## config.mk

```make
export PLATFORM = asap7
export DESIGN_NAME = buffer_gate_unit
export DESIGN_NICKNAME = d
export VERILOG_FILES = /design/src/rtl/buffer_gate_unit.sv
export SDC_FILE = /design/constraint.sdc
export NUM_CORES = 1
export LEC_CHECK = 0
export BUFFER_PORTS_ARGS = -buffer_cell BUFx4_ASAP7_75t_R
export CAP_MARGIN = 20
export CORE_ASPECT_RATIO = 1.1
export CORE_MARGIN = 3
export CORE_UTILIZATION = 52
export CORNER = TC
export DETAILED_ROUTE_END_ITERATION = 6
export GPL_ROUTABILITY_DRIVEN = 0
export PLACE_DENSITY = 0.84
export REMOVE_ABC_BUFFERS = 1
export SYNTH_ARGS = -nofsm -noshare
export SYNTH_HDL_FRONTEND = slang
export SYNTH_SLANG_ARGS = --single-unit
export TNS_END_PERCENT = 20
```

## constraint.sdc

```tcl
# times in ps, capacitances in fF
create_clock -name clk -period 310 [get_ports clk]
set_input_delay 46.5 -clock clk [delete_from_list [all_inputs] [get_ports clk]]
set_output_delay 46.5 -clock clk [all_outputs]
set_load 2 [all_outputs]
```

## src/rtl/buffer_gate_unit.sv

```systemverilog
// Non-inverting single-bit buffer with a clocked edge/stuck monitor on the input.
// The c path is purely combinational; the monitor is observability only.
module buffer_gate_unit #(
    parameter int CNT_WIDTH   = 16,
    parameter int STUCK_LIMIT = 1000
) (
    input  logic                 clk,
    input  logic                 rst,
    input  logic                 a,
    output logic                 c,
    input  logic                 clr,
    output logic                 a_q,
    output logic [CNT_WIDTH-1:0] rise_cnt,
    output logic [CNT_WIDTH-1:0] fall_cnt,
    output logic                 stuck
);

    localparam int STAB_W = (STUCK_LIMIT < 2) ? 1 : $clog2(STUCK_LIMIT + 1);
    localparam logic [STAB_W-1:0]    STAB_MAX = STAB_W'(STUCK_LIMIT);
    localparam logic [STAB_W-1:0]    STAB_ONE = STAB_W'(1);
    localparam logic [CNT_WIDTH-1:0] CNT_ONE  = CNT_WIDTH'(1);

    logic                 sample_q, sample_d;
    logic [CNT_WIDTH-1:0] rise_q, rise_d;
    logic [CNT_WIDTH-1:0] fall_q, fall_d;
    logic [STAB_W-1:0]    stab_q, stab_d;
    logic                 stuck_q, stuck_d;
    logic                 chg;

    assign c = a;

    always_comb begin
        chg      = (a != sample_q);
        sample_d = a;
        rise_d   = rise_q;
        fall_d   = fall_q;
        stab_d   = stab_q;
        if (clr) begin
            rise_d = '0;
            fall_d = '0;
            stab_d = '0;
        end else begin
            if (chg && a && (rise_q != '1))
                rise_d = rise_q + CNT_ONE;
            if (chg && !a && (fall_q != '1))
                fall_d = fall_q + CNT_ONE;
            if (chg)
                stab_d = '0;
            else if (stab_q != STAB_MAX)
                stab_d = stab_q + STAB_ONE;
        end
        // Flag follows the counter value it will hold after this edge.
        stuck_d = !clr && (stab_d == STAB_MAX);
    end

    always_ff @(posedge clk) begin
        if (rst) begin
            sample_q <= 1'b0;
            rise_q   <= '0;
            fall_q   <= '0;
            stab_q   <= '0;
            stuck_q  <= 1'b0;
        end else begin
            sample_q <= sample_d;
            rise_q   <= rise_d;
            fall_q   <= fall_d;
            stab_q   <= stab_d;
            stuck_q  <= stuck_d;
        end
    end

    assign a_q      = sample_q;
    assign rise_cnt = rise_q;
    assign fall_cnt = fall_q;
    assign stuck    = stuck_q;

endmodule

```

Yosys cells after proc, flatten, opt, wreduce, memory -nomap -nowiden

Cells that the tools add are included.

Add/subtract/negate cells: 3
Equality and inequality tests: 5
Multiplexer cells: 3
Reductions and logical operators: 8

Operators by type and width:

| cell                  | count |
|---|---|
| $add 16x1->16 const B | 2 |
| $ne 16x16->1 const B  | 2 |
| $mux 10               | 3 |
| $add 10x1->10 const B | 1 |
| $eq 10x10->1 const B  | 1 |
| $ne 10x10->1 const B  | 1 |
| $logic_and 1x1->1     | 5 |
| $logic_not 1->1       | 2 |
| $reduce_or 2->1       | 1 |
| $ne 1x1->1            | 1 |

Bits in registers: 44
Logic and storage cells: 24

Longest topological paths before layout

Word-level depth: 6
Gate-level depth with buffers: 7
Depth with buffers taken out: 5

Worst setup path before layout

No wires, ideal clock.

Path kind: flip-flop to flip-flop
From: register fall_q[1], in the netlist fall_cnt[1]
To: register fall_q[1], in the netlist fall_cnt[1]
Setup time: 20.2 ps
Arrival: 278.7 ps
Data required time: 289.8 ps
Slack: 11.1 ps
Cell stages (with the launch flop): 8
Path buffers: 2
Clock period less this slack: 298.9 ps
Path through: DFFHQNx1 > OR4x1 > OR5x1 > BUFx3 > OA31x2 > BUFx6f > NAND2x1 > AND3x2

Word-level cells in the longest chain between the ends: 2

Ends and longest elaborated chain:

| item                                                  | line | source |
|---|---|---|
| from (decl)                                           | 25   | `logic [CNT_WIDTH-1:0] fall_q, fall_d;` |
| from (signal assigned)                                | 66   | `fall_q <= fall_d;` |
| branches (longest 2 deep; another with $add 16x1->16) | n/a  |  |

Several ways; the timed one is not identified.
A chain may end at the register's enable or synchronous reset.

Worst setup path in the final report

From: register fall_q[6], in the netlist fall_cnt[6]
To: register fall_q[7], in the netlist fall_cnt[7]

Same word-level chain as after synthesis.

==> impl_metrics.json <==
{
  "syn_inst": 249,
  "setup_violations": 0,
  "crit_path_end_kind": "flop",
  "yosysTopAreaCell": "DFFHQNx1",
  "power.ir.vdd_worst_v": 0.00203,
  "routed_vias": 2272,
  "finalPower_uw": 266,
  "final_period_minus_worst_setup_slack_ps": 301,
  "layout.area.seq_sq_um": 12.8,
  "cts_buffers": 5,
  "syn-mean-instance-area_sq_um": 0.125,
  "layout-area-overhead-vs-synth_pct": 21.7,
  "ctsRootBufferMaster": "BUFx2",
  "worst_pin_slew_ps": 86.1,
  "final_util": 0.660,
  "worst-endpoint-required_ps": 365,
  "mappedNetlistArea_sq_um": 31.2,
  "yosys.area.top_type_share": 0.411,
  "cts.reportedPaths.clkPinSlew_ps": 40,
  "timing.max_cap.violations": 0,
  "antenna_cells_inserted": 0,
  "power-per-cell-area_nw_per_um2": 7020,
  "fin_skew_ps": 5.49,
  "multiInputGateArea_sq_um": 16.0,
  "cell_types_with_the_largest_area_share_after_synthesis": "DFFHQNx1 (41%), INVx1 (5.9%), OR4x1 (4.6%)",
  "dr_drc_count": 0,
  "timing.critical_path.from_type": "flop",
  "via_per_inst": 6.33,
  "number_of_warnings_issued_by_yosys": 1,
  "drt_iter0_drc": 48,
  "initial_utilization": 0.543,
  "die_height_microns": 14.1,
  "grt.overflow.total": 0,
  "placement.cell_area_sq_um": 37.3,
  "timing_hold_violations_final": 0,
  "power.static_leakage_uw": 0.0392,
  "post-route-worst-setup-slack_ps": 8.62,
  "cts-resized-gates": 0,
  "finalInstanceArea_sq_um": 38.0,
  "clk_path_buf_depth": 2,
  "run_status": "finished, final reports clean",
  "timing_max_transition_violations_final": 0,
  "chipWidth_microns": 13.4,
  "dieArea_sq_um": 189,
  "worst-endpoint-arrival_ps": 356,
  "grt_pass1_wl_microns": 980,
  "crit_type": "flop to flop",
  "pre_cts_ws_ps": 14.8,
  "cts_post_setup_buffers_inserted": 0,
  "first_global_vias": 2111,
  "htree_num_levels": 2,
  "rows": 29,
  "drt_wl_total_microns": 603,
  "clock_tree_from_tritoncts": "built",
  "setup_repair_after_global_routing_missed_its_margin": "no",
  "final.setup.tns_ps": 0,
  "max_freq_ghz": 3.32,
  "synth_seq_area_share": 0.411,
  "number_of_port_buffers": 38,
  "nets": 304,
  "maximum_number_of_pins_on_one_net_before_global_route_repair": 17,
  "worstHoldPathType": "input port to flop",
  "share_of_post_route_cells_with_drive_strength_above_1": 0.352,
  "worst-path-max-fanout": 15,
  "relSlewSlack": 0.731,
  "synth_seq_cells": 44,
  "clock_sinks": 44,
  "detailed_routing_iteration_count_for_the_pre_antenna_repair_pass": 4,
  "fillCellCount": 308,
  "worst_skew_pair.late_latency_ps": 56,
  "placeableCoreArea_sq_um": 57.5,
  "min_period_over_period": 0.972,
  "antenna_violating_nets_post_route": 0,
  "holdBufCountCts": 0,
  "post-dp-hpwl_microns": 484,
  "number_of_distinct_library_cells_after_synthesis": 27,
  "detail_route.wl_per_cell_microns": 1.68,
  "grt_usage": 0.0395,
  "top_level_pins": 39
}
## cell usage after synthesis, drive strengths merged
master	instances
AND2	10
AND3	20
AND4	3
AND5	2
AO21	14
AOI21	2
AOI211	2
BUF	6
DFFHQN	44
INV	42
NAND2	16
NOR2	8
NOR3	1
OA21	5
OA211	8
OA31	1
OAI21	11
OR2	10
OR3	16
OR4	14
OR5	5
XNOR2	7
XOR2	2
## layout by cell type, fill, tap and decap left out, types with 3 or more instances in the layout
| cell | instances |
|---|---|
| OA21x2 | 5 |
| OR5x1 | 5 |
| NAND2x1 | 15 |
| OAI21x1 | 11 |
| OR4x1 | 14 |
| XNOR2x2 | 7 |
| BUFx2 | 5 |
| OR2x2 | 10 |
| AND3x1 | 16 |
| AND3x2 | 4 |
| AND2x2 | 10 |
| AND4x1 | 3 |
| AO21x1 | 14 |
| BUFx3 | 12 |
| OA211x2 | 8 |
| OR3x1 | 16 |
| INVx1 | 42 |
| NOR2x1 | 8 |
| DFFHQNx1 | 44 |
| BUFx4 | 38 |
## path summary, 6_finish.rpt
kind | slack, ps | cells after the start | startpoint | end
worst max register to register | 9 | 5 | fall_cnt[6] | fall_cnt[7]
worst min-delay path | 6 | 2 | rst | stab_q[0]
worst max-delay path | 9 | 5 | fall_cnt[6] | fall_cnt[7]
worst min register to register | 56 | 1 | rise_cnt[15] | rise_cnt[15]
## where the power goes
| part | internal [uW] | switching (uW) |
|---|---|---|
| Sequential | 167 | 0.811 |
| Combinational | 6.08 | 8.41 |
| Clock | 29.5 | 54.5 |
| Total | 203 | 63.7 |
## metrics by stage
stage                     std cells  hold slack, ps
after floorplan                 243            43.8
after detailed placement        351            56.9
final                           359            5.63
after global placement          351            56.4
after CTS                       359            4.24
after global routing            359            3.02
## layer usage
layer,wire length [microns],up-vias,part of all wire,global-route usage
M3,268,120,0.44,0.0696
M7,0,-,0,0
M1,-,946,-,-
M4,70,20,0.12,0.0184
M6,0,0,0,0
M5,26,0,0.043,0.0161
M2,238,1186,0.39,0.0888
## worst max-delay path: stages, from the launching register on
cell and delay [ps]:
DFFHQNx1 65, OR4x1 45, OR5x1 68, OA31x2 55, AO21x1 30, OA211x2 34
## final cells by class
| type | instances | area share |
|---|---|---|
| clock buffer | 7 | 0.0157 |
| clock inverter | 1 | 0.00192 |
| inverter | 42 | 0.0484 |
| multi-input combinational | 157 | 0.422 |
| sequential | 44 | 0.338 |
| tap | 58 | 0.0445 |
| timing repair buffer | 50 | 0.130 |
## cell families (layout without fill, tap and decap cells)
group	Yosys count	count (layout)	synth area share
flip-flops	44	44	0.411
XOR/XNOR	9	9	0.0462
buffers and inverters	48	100	0.0757
AO/OA/AOI/OAI	43	43	0.152
AND/OR/NAND/NOR	105	105	0.315
## state kept, by name, indices dropped and copies added (netlist names)
signal / count
a_q: 1
rise_cnt: 16
stuck: 1
fall_cnt: 16
stab_q: 10
(Power assumes the default switching activity.)
